$ cat src/rtl/seg_scan_decoder.sv
// rtl/seg_scan_decoder.sv - captures a multiplexed active-low 7-seg bus back into 4-bit codes
module seg_scan_decoder #(
  parameter int STABLE_CYCLES  = 4,
  parameter int TIMEOUT_CYCLES = 65535
) (
  input  logic        clk,
  input  logic        rst,
  input  logic [6:0]  seg,
  input  logic [3:0]  an,
  output logic [15:0] digits,
  output logic [3:0]  valid,
  output logic        upd,
  output logic [1:0]  upd_idx,
  output logic        err
);

  localparam logic [7:0]  STABLE_MAX = 8'(STABLE_CYCLES);
  localparam logic [15:0] AGE_LIMIT  = 16'(TIMEOUT_CYCLES);

  logic [3:0]  an_m, an_s;
  logic [6:0]  seg_m, seg_s;
  logic [7:0]  cnt;
  logic [15:0] age [4];

  logic        changed, capture, one_hot, blank;
  logic [1:0]  idx;
  logic [4:0]  dec;

  // Returns {legal, code}; legal = 0 for any pattern outside the 16-entry table.
  function automatic logic [4:0] decode(input logic [6:0] p);
    case (p)
      7'b0000001: decode = {1'b1, 4'h0};
      7'b1001111: decode = {1'b1, 4'h1};
      7'b0010010: decode = {1'b1, 4'h2};
      7'b0000110: decode = {1'b1, 4'h3};
      7'b1001100: decode = {1'b1, 4'h4};
      7'b0100100: decode = {1'b1, 4'h5};
      7'b0100000: decode = {1'b1, 4'h6};
      7'b0001111: decode = {1'b1, 4'h7};
      7'b0000000: decode = {1'b1, 4'h8};
      7'b0000100: decode = {1'b1, 4'h9};
      7'b0001000: decode = {1'b1, 4'hA};
      7'b1100000: decode = {1'b1, 4'hB};
      7'b0110001: decode = {1'b1, 4'hC};
      7'b1000010: decode = {1'b1, 4'hD};
      7'b1111111: decode = {1'b1, 4'hE};
      7'b0011000: decode = {1'b1, 4'hF};
      default:    decode = 5'b0_0000;
    endcase
  endfunction

  always_comb begin
    changed = {an_m, seg_m} != {an_s, seg_s};
    // cnt only passes through STABLE_MAX-1 once per episode, so this fires once.
    capture = !changed && (cnt == STABLE_MAX - 8'd1);
    blank   = (an_s == 4'b1111);
    dec     = decode(seg_s);
    one_hot = 1'b1;
    idx     = 2'd0;
    case (an_s)
      4'b1110: idx = 2'd0;
      4'b1101: idx = 2'd1;
      4'b1011: idx = 2'd2;
      4'b0111: idx = 2'd3;
      default: one_hot = 1'b0;
    endcase
  end

  always_ff @(posedge clk or posedge rst) begin
    if (rst) begin
      an_m    <= 4'b1111;
      an_s    <= 4'b1111;
      seg_m   <= 7'b1111111;
      seg_s   <= 7'b1111111;
      cnt     <= 8'd0;
      digits  <= 16'hEEEE;
      valid   <= 4'b0000;
      upd     <= 1'b0;
      err     <= 1'b0;
      upd_idx <= 2'd0;
      for (int i = 0; i < 4; i++) age[i] <= 16'd0;
    end else begin
      an_m  <= an;
      an_s  <= an_m;
      seg_m <= seg;
      seg_s <= seg_m;

      if (changed)                cnt <= 8'd0;
      else if (cnt != STABLE_MAX) cnt <= cnt + 8'd1;

      upd <= 1'b0;
      err <= 1'b0;

      for (int i = 0; i < 4; i++) begin
        if (capture && one_hot && idx == 2'(i)) begin
          age[i] <= 16'd0;
        end else begin
          if (age[i] != 16'hFFFF) age[i] <= age[i] + 16'd1;
          if (age[i] == AGE_LIMIT - 16'd1) begin
            valid[i]         <= 1'b0;
            digits[4*i +: 4] <= 4'hE;
          end
        end
      end

      // Placed after the timeout loop so a same-edge capture overrides the blanking.
      if (capture) begin
        if (one_hot) begin
          upd_idx <= idx;
          if (dec[4]) begin
            digits[4*idx +: 4] <= dec[3:0];
            valid[idx]         <= 1'b1;
            upd                <= 1'b1;
          end else begin
            valid[idx] <= 1'b0;
            err        <= 1'b1;
          end
        end else if (!blank) begin
          err <= 1'b1;
        end
      end
    end
  end

endmodule

$ cat config.mk
export PLATFORM = asap7
export DESIGN_NAME = seg_scan_decoder
export DESIGN_NICKNAME = d
export VERILOG_FILES = /design/src/rtl/seg_scan_decoder.sv
export SDC_FILE = /design/constraint.sdc
export NUM_CORES = 1
export LEC_CHECK = 0
export ABC_AREA = 0
export BUFFER_PORTS_ARGS = -buffer_cell BUFx2_ASAP7_75t_R
export CAP_MARGIN = 5
export CORE_UTILIZATION = 45
export CORNER = BC
export CTS_BUF_LIST = BUFx2_ASAP7_75t_R
export DETAILED_ROUTE_END_ITERATION = 10
export PLACE_DENSITY = 0.61
export SKIP_LAST_GASP = 1
export SYNTH_ARGS = -nofsm -noshare
export SYNTH_HDL_FRONTEND = slang
export SYNTH_SLANG_ARGS = --single-unit
$ cat constraint.sdc
# times in ps, capacitances in fF
create_clock -name clk -period 1023 [get_ports clk]
set_clock_uncertainty 20 [all_clocks]
set_input_delay 102.3 -clock clk [delete_from_list [all_inputs] [get_ports clk]]
set_output_delay 102.3 -clock clk [all_outputs]
set_load 1 [all_outputs]
## Yosys cells after proc, flatten, opt, wreduce, memory -nomap -nowiden

Index checks and enable logic that the tools add are counted.

| word-level totals | value |
|---|---|
| output and inout bits | 24 |
| bits in registers | 118 |
| logic and storage cells | 123 |
| latch bits | 0 |
| ROM bits | 0 |
| bits in writable memories | 0 |
| memories kept | 0 |
| input bits | 13 |

| operators by class | value |
|---|---|
| eq/ne operators | 34 |
| muxes and demuxes | 45 |
| div/mod/pow operators | 0 |
| reductions and logical operators | 17 |
| multipliers | 0 |
| order comparisons | 2 |
| shift-type cells | 2 |
| add/subtract/negate cells | 6 |
| bitwise operators | 3 |

Operator list:

| kind | number |
|---|---|
| two-way mux 16 bit | 11 |
| one-hot mux 5 bit (16 select lines) | 1 |
| adder 16 x 1 -> 16 bit (second input constant) | 4 |
| == test 16 bit (second input constant) | 4 |
| != test 16 bit (second input constant) | 4 |
| two-way mux 4 bit | 11 |
| == test 7 bit (second input constant) | 5 |
| negator 4 -> 34 bit | 1 |
| variable shift 4 x 34 -> 16 bit (first input constant) | 1 |
| indexed part select 4 x 34 -> 16 bit | 1 |
| == test 7 x 6 -> 1 bit (second input constant) | 3 |
| two-way mux 1 bit | 17 |
| bitwise mux 16 bit | 1 |
| == test 4 bit (second input constant) | 4 |
| two-way mux 8 bit | 2 |
| == test 7 x 3 -> 1 bit (second input constant) | 2 |
| == test 7 x 4 -> 1 bit (second input constant) | 2 |
| == test 7 x 5 -> 1 bit (second input constant) | 2 |
| != test 11 bit | 1 |
| nonzero test 2 bit | 5 |
| adder 8 x 1 -> 8 bit (second input constant) | 1 |
| == test 8 x 2 -> 1 bit (second input constant) | 1 |
| != test 8 x 3 -> 1 bit (second input constant) | 1 |
| == test 7 x 1 -> 1 bit (second input constant) | 1 |
| other kinds (16) | 23 |

## Depth between registers and ports, before layout

Gate-level depths: netlist of the first run.

| depth | value |
|---|---|
| depth after elaboration | 11 |
| depth in mapped cells | 9 |
| gate-level depth less buffers | 7 |

## Worst setup path after synthesis of the first run

No wires, ideal clock.

| timing path | value |
|---|---|
| kind | register to register |
| start | reg age[49] in the netlist's numbering |
| end | reg age[61] in the netlist's numbering |
| period minus slack after synthesis | 271.2 ps |
| buffers on the path | 0 |
| path slack | 751.8 ps |
| library setup time | 14.6 ps |
| arrival time | 236.5 ps |
| required time | 988.4 ps |
| cell stages (with the launch flop) | 8 |
| cell sequence | DFFASRHQNx1 -> OR4x1 -> OR5x1 -> OR3x1 -> OR3x1 -> NOR3x1 -> XNOR2x2 -> AND2x2 |

| on the way | value |
|---|---|
| word-level cells in the longest chain between the ends | 3 |
| elaborated cells on any way between the ends | 5 |
| classes of those cells | add/sub (1); eq/ne (1); mux (2); reduce/logical (1) |

RTL lines:

| what | line | text |
|---|---|---|
| start: declaration | 23 | `logic [15:0] age [4];` |
| start signal: indexed assignment | 96 | `age[i] <= 16'd0;` |
| adder 16 x 1 -> 16 bit | 98 | `if (age[i] != 16'hFFFF) age[i] <= age[i] + 16'd1;` |
| two-way mux 16 bit | 98 |  |
| two-way mux 16 bit | 95 | `if (capture && one_hot && idx == 2'(i)) begin` |

Parallel ways exist; a longest one is shown, timed or not. The select of a mux whose other input is x is not followed.
A chain may end at the register's enable or synchronous reset.

## Worst setup path in the final report of the first run

| timing path | value |
|---|---|
| start | reg seg_s[4] |
| end | reg digits[4] |

| on the way | value |
|---|---|
| word-level cells in the longest chain between the ends | 10 |
| elaborated cells on any way between the ends | 28 |
| classes of those cells | eq/ne (16); shift (1); mux (6); reduce/logical (5) |

RTL lines:

| what | line | text |
|---|---|---|
| start: declaration | 21 | `logic [6:0] seg_m, seg_s;` |
| start signal: assignment | 86 | `seg_s <= seg_m;` |
| parallel branches: the longest is 9 deep, another holds indexed part select 4 x 34 -> 16 bit | n/a |  |
| two-way mux 16 bit * | 107 | `if (capture) begin` |
| end signal: indexed assignment | 111 | `digits[4*idx +: 4] <= dec[3:0];` |
| end: declaration | 10 | `output logic [15:0] digits,` |

Mark *: on every way between the ends.

==> results by group, run 1 <==
CTS
  – Cts repair resizes: 0
  – Worst-Skew Late Latency: 57 ps
  – CTS buffer count: 17
  – # clock sinks: 118
  – Clock Path Buffers: 2
  – CTS clock-pin slew for the worst setup and hold paths: 22 ps
  – Setup Buffers After CTS: 0
  – CTS tree: built
  – Hold_buf cts: 0
  – CTS Root Cell: BUFx2
  – CTS H-Tree Depth: 4

Place
  – Gpl congestion: 0.559
  – Post-DP HPWL: 1150 µm
  – # port buffers: 36

Floorplanning
  – Core area: 199 µm²
  – Top Ports: 37
  – Initial core utilization: 0.456
  – Rows: 52
  – Die W: 16.2 µm
  – Height of the die: 16.2 µm
  – Die ar.: 262 µm²

Pwr
  – Worst IR drop on VDD: 0.000848 V
  – Static Leak: 49.3 nW
  – Power per cell area: 2200 nW/µm²

STA
  – Final setup vio count: 0
  – Fin crit period: 334 ps
  – Hold slack final: 13.5 ps
  – Relative slew slack: 0.425
  – Period utilization: 0.327
  – Setup TNS: 0 ps
  – Final Max Slew Viols: 0
  – Max frequency: 2990 MHz
  – Final Hold Viols: 0
  – RSZ-0062 raised after global routing: false
  – Worst-margin pin slew: 184 ps

Drt
  – Drt wl/cell: 1.85 µm
  – ANT nets after route: 0
  – Vias per cell: 7.01
  – DRC Markers: 0
  – Drt first pass iters: 4
  – Post-Route WL: 1610 µm
  – Via Count: 6118
  – 1st-iter DRT viols: 220

Worst setup path
  – Crit path max-delay cell type: DFFASRHQNx1
  – Crit. End Element: flip-flop
  – Critical Path Max Stage Delay: 77 ps
  – Critical path, cell by cell: XOR2x2, OR4x1, OR3x2, OR3x1, NAND2x1, OA211x2
  – Setup crit start kind: flip-flop
  – Worst Path Max Fanout: 20
  – Crit path kind: flip-flop to flip-flop
  – CP required: 1046 ps
  – Arr. time, crit path: 358 ps

Logic synthesis
  – Most used DFF post-synth: DFFASRHQNx1
  – Seq/Total Area, Yosys: 0.494
  – Most frequent cell after synthesis: DFFASRHQNx1
  – Synth Cell Area: 90.5 µm²
  – Post-synth top area share: 0.494
  – Post-synthesis cell type count: 39
  – Mean Syn Cell Area: 0.150 µm²
  – Synth top cells by count: 118 x DFFASRHQNx1, 72 x INVx1, 45 x AND3x1
  – Synth Instances: 604
  – Async set or reset register ratio after synthesis: 1.00
  – YS warnings: 1
  – Area contributors post-synth: DFFASRHQNx1 49%, XOR2x2 5.0%, OAI21x1 4.4%, AND3x1 4.3%, OR3x1 4.2%
  – Seq cells post-synth: 118
  – Largest area contributor in the netlist: DFFASRHQNx1

Final layout
  – Layout area overhead: 12.4%
  – ANT cells: 0
  – Nets: 770
  – Fraction of layout cells with a size suffix above 1: 0.241
  – Final Util: 0.512

Global route
  – Congestion Overflow GR: 0
  – Largest net degree at the start of global routing: 65
  – GRT Resource Usage Total: 0.0773
  – Vias in the first global route: 5650
  – First-pass GRT wire length: 2680 µm

Worst hold path
  – HP Class: flip-flop to flip-flop

Flow run
  – Max-cap check violation count: 0

Outcome
  – Status: finished, final reports clean
[worst max-delay path, delay by kind of cell (launching register included)]
kind	cells	cell delay, ps
XOR/XNOR	1	31
AND/OR/NAND/NOR	4	162
flip-flops	1	77
AO/OA/AOI/OAI	1	26
[flip-flops by register name, summed over array words and instances, names as in the netlist]
register and cells:
cnt 8, valid 4, digits 16, age 64
upd_idx 2, seg_m 7, upd 1, seg_s 7
an_s 4, an_m 4, err 1
[through the flow]
stage	setup slack, ps	area [µm²]	power (mW)	cells
after floorplan	555	95.6	0.132	721
after detailed placement	694	99.6	0.134	842
after global routing	677	102	0.234	873
after global placement	702	99.6	0.134	842
after CTS	689	102	0.226	873
final	689	102	0.224	873
[path summary, 6_finish.rpt]
| check | cells after the start | end | slack [ps] | start |
|---|---|---|---|---|
| worst max-delay path | 6 | digits[4] | 689 | seg_s[4] |
| worst min-delay path | 1 | an_s[2] | 14 | an_m[2] |
| worst max register to register | 6 | digits[4] | 689 | seg_s[4] |
| worst min register to register | 1 | an_s[2] | 14 | an_m[2] |
| max in group asynchronous | 3 | an_s[3] | 783 | rst |
| min in group asynchronous | 2 | age[9] | 50 | rst |
[layout make-up]
type                            instances  area (µm²)
Fill cell                            1070        96.9
Sequential cell                       118        44.7
Multi-Input combinational cell        393        40.8
Tie cell                              118        5.16
Inverter                               72        3.18
Tap cell                              104        3.03
Timing Repair Buffer                   37        2.71
Clock buffer                           23        1.68
Clock inverter                          8       0.481
[power by group]
group	total [mW]	switching (mW)	internal (mW)
combinational	0.0184	0.0129	0.00550
sequential	0.112	0.00337	0.109
clock	0.0933	0.0614	0.0319
[routing by layer]
metal	GRT usage	up-vias	routed length, µm
M3	0.155	297	818
M2	0.180	3498	648
M7	0	-	0
M6	0	0	0
M5	0.0182	0	31
M1	-	2289	-
M4	0.0257	34	116
[placed cells by master, fill, tap and decap left out, types with 2 or more instances in the layout]
cell	n
OR3x2	2
OAI21x1	34
BUFx2	59
AO221x1	2
AND3x1	45
OAI22x1	2
AOI21x1	5
AO21x1	24
OR5x1	14
OA211x2	9
DFFASRHQNx1	118
INVx3	2
AND3x2	2
TIEHIx1	118
INVx2	7
OR3x1	43
AND5x1	7
NOR3x1	3
XOR2x2	28
OR2x2	18
AO21x2	2
NAND2x1	29
AND4x1	11
OA21x2	19
OR4x1	32
INVx1	71
AOI211x1	2
AND2x2	32
NOR2x1	18
AO22x1	2
[logic make-up (layout without fill, tap and decap cells)]
logic type	after synthesis	count (layout)	synth area share
DFF	118	118	0.494
other	1	118	0.000483
AOI/OAI and AO/OA	105	105	0.130
and+or+nand+nor	258	258	0.268
buffers and inverters	92	140	0.0546
xor gates and xnor gates	30	30	0.0533
No activity file was read; power rests on OpenSTA's default activity.
==> run 2: changes to the inputs <==
Clock period 1023 ps to 320 ps, I/O delays scaled along.
==> run 2 against run 1 <==
Die area unchanged. Worst setup slack got worse by 680 ps. Worst hold slack worse by 3.7 ps. Critical path type unchanged. Global-route usage is 0.35 points higher. Combinational power rose to 4.5 times the previous value. Highest routed layer unchanged. Sequential share of layout area down 2.5 points. Cell count up 8.8%. Sequential power rose to 3.2 times the previous value. Clock power rose to 3.3 times the previous value. Count of clock-buffer cells in the layout down 3. Power rose to 3.3 times the previous value. Critical path depth grew 1. Largest power group unchanged.
==> results by group, run 2 (synthesis results as in run 1) <==
Floorplanning
  – Die ar.: 262 µm²
  – Die W: 16.2 µm
  – Initial core utilization: 0.456
  – Rows: 52
  – Core area: 199 µm²
  – Height of the die: 16.2 µm
  – Top Ports: 37

Global route
  – Congestion Overflow GR: 0
  – First-pass GRT wire length: 2790 µm
  – Largest net degree at the start of global routing: 39
  – GRT Resource Usage Total: 0.0809
  – Vias in the first global route: 5905

Drt
  – DRC Markers: 0
  – Drt wl/cell: 1.80 µm
  – ANT nets after route: 0
  – Vias per cell: 6.73
  – Post-Route WL: 1710 µm
  – Drt first pass iters: 4
  – 1st-iter DRT viols: 111
  – Via Count: 6395

Final layout
  – Commonest non-fill, non-tap cells in the layout: 118 x DFFASRHQNx1, 118 x TIEHIx1, 116 x BUFx2
  – Largest register FFs: 64
  – Top Registers: age: 64 flops, digits: 16 flops, cnt: 8 flops
  – Fraction of layout cells with a size suffix above 1: 0.310
  – Most flops, register: age
  – Layout area overhead: 19.1%
  – Nets: 846
  – ANT cells: 0

Place
  – # port buffers: 36
  – Gpl congestion: 0.612
  – Post-DP HPWL: 1220 µm

CTS
  – # clock sinks: 118
  – CTS buffer count: 17
  – Clock Path Buffers: 2
  – Hold_buf cts: 60
  – Setup Buffers After CTS: 0
  – CTS H-Tree Depth: 4
  – CTS tree: built
  – Worst-Skew Late Latency: 59 ps
  – CTS clock-pin slew for the worst setup and hold paths: 25 ps
  – Cts repair resizes: 0
  – CTS Root Cell: BUFx2

STA
  – Final Max Slew Viols: 0
  – RSZ-0062 raised after global routing: false
  – Worst-margin pin slew: 85.5 ps
  – Hold slack final: 9.79 ps
  – Period utilization: 0.978
  – Setup TNS: 0 ps
  – Max frequency: 3200 MHz
  – Final setup vio count: 0
  – Final Hold Viols: 0
  – Fin crit period: 313 ps
  – Relative slew slack: 0.733

Worst setup path
  – Worst path bufs/invs: 0
  – Worst Path Max Fanout: 11
  – Critical path, cell by cell: AND2x2, AND5x1, OR4x1, OR5x1, OA211x2, OAI21x1, AND3x1
  – Crit path depth: 7
  – Critical Path Max Stage Delay: 68 ps
  – Arr. time, crit path: 336 ps
  – CP top delay family: simple AND/OR/NAND/NOR gates
  – Crit path kind: flip-flop to flip-flop
  – Crit. End Element: flip-flop
  – Cells on worst reg2reg path: 7
  – Setup crit start kind: flip-flop
  – CP required: 343 ps
  – Crit path max-delay cell type: DFFASRHQNx1

Outcome
  – Status: finished, final reports clean

Pwr
  – Worst IR drop on VDD: 0.00223 V
  – Static Leak: 53.8 nW
  – Power per cell area: 6920 nW/µm²
  – Tot Pwr: 746 µW

Worst hold path
  – HP Class: input pin to flip-flop
  – Worst Hold Depth: 6

Flow run
  – Max-cap check violation count: 0
## run 2: cell types whose count changed in the layout (fill, tap and decap cells not counted)
cell	previous run	this run
BUFx2	59	116
BUFx3	1	14
INVx3	2	6
BUFx6f	0	3
## run 2: area by class of cell
class | instances | area (µm²)
clock inverter | 12 | 0.773
timing repair buffer | 113 | 8.66
tap | 104 | 3.03
clock buffer | 20 | 1.46
fill | 1052 | 90.8
inverter | 72 | 3.18
tie | 118 | 5.16
multi-input combinational | 393 | 40.8
sequential | 118 | 44.7
## run 2: tightest hold or removal path: cells and delay by family
kind / cells / cell delay [ps]
buffers and inverters: 6 / 70
## run 2: per-layer routing
layer | vias to the layer above | share of wire | track usage | wire length, µm
M7 | - | 0 | 0 | 0
M6 | 0 | 0 | 0 | 0
M5 | 0 | 0.018 | 0.0177 | 31
M4 | 40 | 0.066 | 0.0238 | 113
M3 | 292 | 0.53 | 0.171 | 913
M2 | 3620 | 0.38 | 0.181 | 653
M1 | 2443 | - | - | -
## run 2: final timing paths
path / startpoint / to / slack (ps)
worst max-delay path: seg_s[3] / err / 7
worst min-delay path: seg[3] / seg_m[3] / 10
worst max register to register: seg_s[3] / err / 7
worst min register to register: an_m[2] / an_s[2] / 16
max in group asynchronous: rst / digits[11] / 193
min in group asynchronous: rst / digits[12] / 13
## run 2: where the power goes
part           internal [mW]  total (mW)  switching [mW]
clock network         0.0971       0.308           0.211
registers              0.347       0.356         0.00848
logic                 0.0334      0.0822          0.0488
total                  0.478       0.746           0.269
## run 2: metrics by stage
stage | instance area, µm² | util | std cells | setup slack [ps]
6_report | 108 | 0.543 | 950 | 7.01
5_1_grt | 108 | 0.543 | 950 | 2.98
2_1_floorplan | 95.7 | - | 721 | 48.8
4_1_cts | 108 | 0.543 | 950 | 11.9
3_3_place_gp | 101 | 0.509 | 858 | 20.4
3_5_place_dp | 101 | 0.509 | 858 | 17.4
==> run 3: changes to the inputs <==
Settings changed: PLACE_DENSITY 0.61 to 0.63.
Clock period 320 ps to 270 ps, I/O delays scaled along.
==> run 3 against run 2 <==
The flow now finishes with violations (negative setup slack). Power rose by 19%. Sequential power increased by 17%. Worst setup slack worse by 9.7 ps. Critical path depth up 2. First-iteration DRC count is 35% higher. Clock power up 16%. Critical endpoint unchanged. Register-to-register slack worse by 9.7 ps. Sequential share of layout area shrank 2.2 points. Sequential cell count unchanged. Global-route usage up 0.25 points. Utilization grew 3.0 points. Count of clock-buffer cells in the layout decreased by 1.
==> results by group, run 3 (synthesis results as in run 1) <==
Outcome
  – Status: finished, violations left
  – Violated checks: negative setup slack

Worst setup path
  – Crit. End Element: flip-flop
  – CP required: 293 ps
  – Crit path kind: flip-flop to flip-flop
  – Arr. time, crit path: 296 ps
  – Setup crit start kind: flip-flop
  – Flop2flop setup slack: -3 ps
  – Worst Path Max Fanout: 6
  – Cells on worst reg2reg path: 9

Flow run
  – Max-cap check violation count: 0

STA
  – Final Max Slew Viols: 0
  – Worst-margin pin slew: 115 ps
  – Max frequency: 3670 MHz
  – Final setup vio count: 6
  – RSZ-0062 raised after global routing: true
  – Final Hold Viols: 0
  – Final WS setup: -2.65 ps
  – Fin crit period: 273 ps
  – Period utilization: 1.01
  – Relative slew slack: 0.641
  – Setup TNS: -7.25 ps

Global route
  – Congestion Overflow GR: 0
  – First-pass GRT wire length: 2890 µm
  – Largest net degree at the start of global routing: 30
  – Vias in the first global route: 6200
  – GRT Resource Usage Total: 0.0834

Final layout
  – Final Util: 0.573
  – Layout area overhead: 25.7%
  – Finished Cell Area: 114 µm²
  – Fillcell total: 1038
  – Largest register FFs: 64
  – Most flops, register: age
  – Top Registers: age: 64 flops, digits: 16 flops, cnt: 8 flops
  – ANT cells: 0
  – Fraction of layout cells with a size suffix above 1: 0.360
  – Commonest non-fill, non-tap cells in the layout: 118 x DFFASRHQNx1, 118 x TIEHIx1, 115 x BUFx2
  – Nets: 902

Place
  – Post-DP HPWL: 1260 µm
  – Worst slack at placement: -1.14 ps
  – DP Area: 105 µm²
  – Gpl congestion: 0.591
  – # port buffers: 36

Floorplanning
  – Initial core utilization: 0.456
  – Top Ports: 37
  – Rows: 52
  – Core area: 199 µm²
  – Die ar.: 262 µm²
  – Height of the die: 16.2 µm
  – Die W: 16.2 µm

Drt
  – Post-Route WL: 1750 µm
  – Drt wl/cell: 1.74 µm
  – Drt first pass iters: 4
  – Vias per cell: 6.57
  – ANT nets after route: 0
  – 1st-iter DRT viols: 150
  – DRC Markers: 0
  – Via Count: 6597

CTS
  – CTS H-Tree Depth: 4
  – CTS tree: built
  – Worst-Skew Late Latency: 58 ps
  – CTS clock-pin slew for the worst setup and hold paths: 24 ps
  – Clock Path Buffers: 2
  – CTS Root Cell: BUFx2
  – CTS buffer count: 17
  – # clock sinks: 118

Pwr
  – Worst IR drop on VDD: 0.00291 V
  – Static Leak: 61.7 nW
  – Power per cell area: 7810 nW/µm²

Worst hold path
  – HP Class: input pin to async pin
## run 3: cell types whose count changed in the layout (fill, tap and decap cells not counted), sizes merged
| cell | change |
|---|---|
| BUF | +54 |
| INV | -1 |
| AND3 | +1 |
## run 3: final cells by class
cell class                 count  area, µm²  area share
clock inverter                11      0.758     0.00666
multi-input combinational    394       41.5       0.365
tap                          104       3.03      0.0266
clock buffer                  19       1.39      0.0122
tie                          118       5.16      0.0453
timing repair buffer         168       14.1       0.123
sequential                   118       44.7       0.393
inverter                      72       3.19      0.0281
## run 3: what timing repair did
action	4_1_cts	5_1_grt
endpoints found under the setup margin	8	25
hold endpoints to repair	45	0
hold buffers	60	0
setup buffers	6	6
gates cloned	1	0
gates resized for setup	8	7
pin swaps	3	5
## run 3: worst paths after layout
kind | end | start
min in group clk | seg_m[0] | seg[0]
max in group asynchronous | age[49] | rst
max reg2reg | err | seg_s[0]
min reg2reg | seg_s[3] | seg_m[3]
min | digits[9] | rst
max | err | seg_s[0]
## run 3: layer usage
metal / track usage / wire (µm) / vias up
M1: - / - / 2554
M2: 0.190 / 668 / 3704
M3: 0.173 / 919 / 302
M4: 0.0208 / 118 / 37
M5: 0.0237 / 40 / 0
M6: 0 / 0 / 0
M7: 0 / 0 / -
## run 3: metrics by stage
stage / power [mW] / hold slack [ps] / cells
after floorplan: 0.500 / -2.97 / 721
after global placement: 0.519 / 8.09 / 901
after detailed placement: 0.520 / 8.13 / 901
after CTS: 0.892 / 1.35 / 998
after global routing: 0.922 / 0.206 / 1004
final: 0.889 / 3.89 / 1004
## run 3: power by group
group          internal (mW)  switching, mW  leakage (nW)
logic                 0.0495         0.0650          47.8
clock network          0.111          0.246          1.32
registers              0.412        0.00571          12.6
## run 3: critical path, cell delays in order, from the launching register on
cell and delay, ps:
DFFASRHQNx1 52, BUFx3 18, AND2x4 16, AND5x1 18
OR4x1 24, OR5x1 42, BUFx3 21, OA21x2 18
OAI21x1 8, AND3x1 19
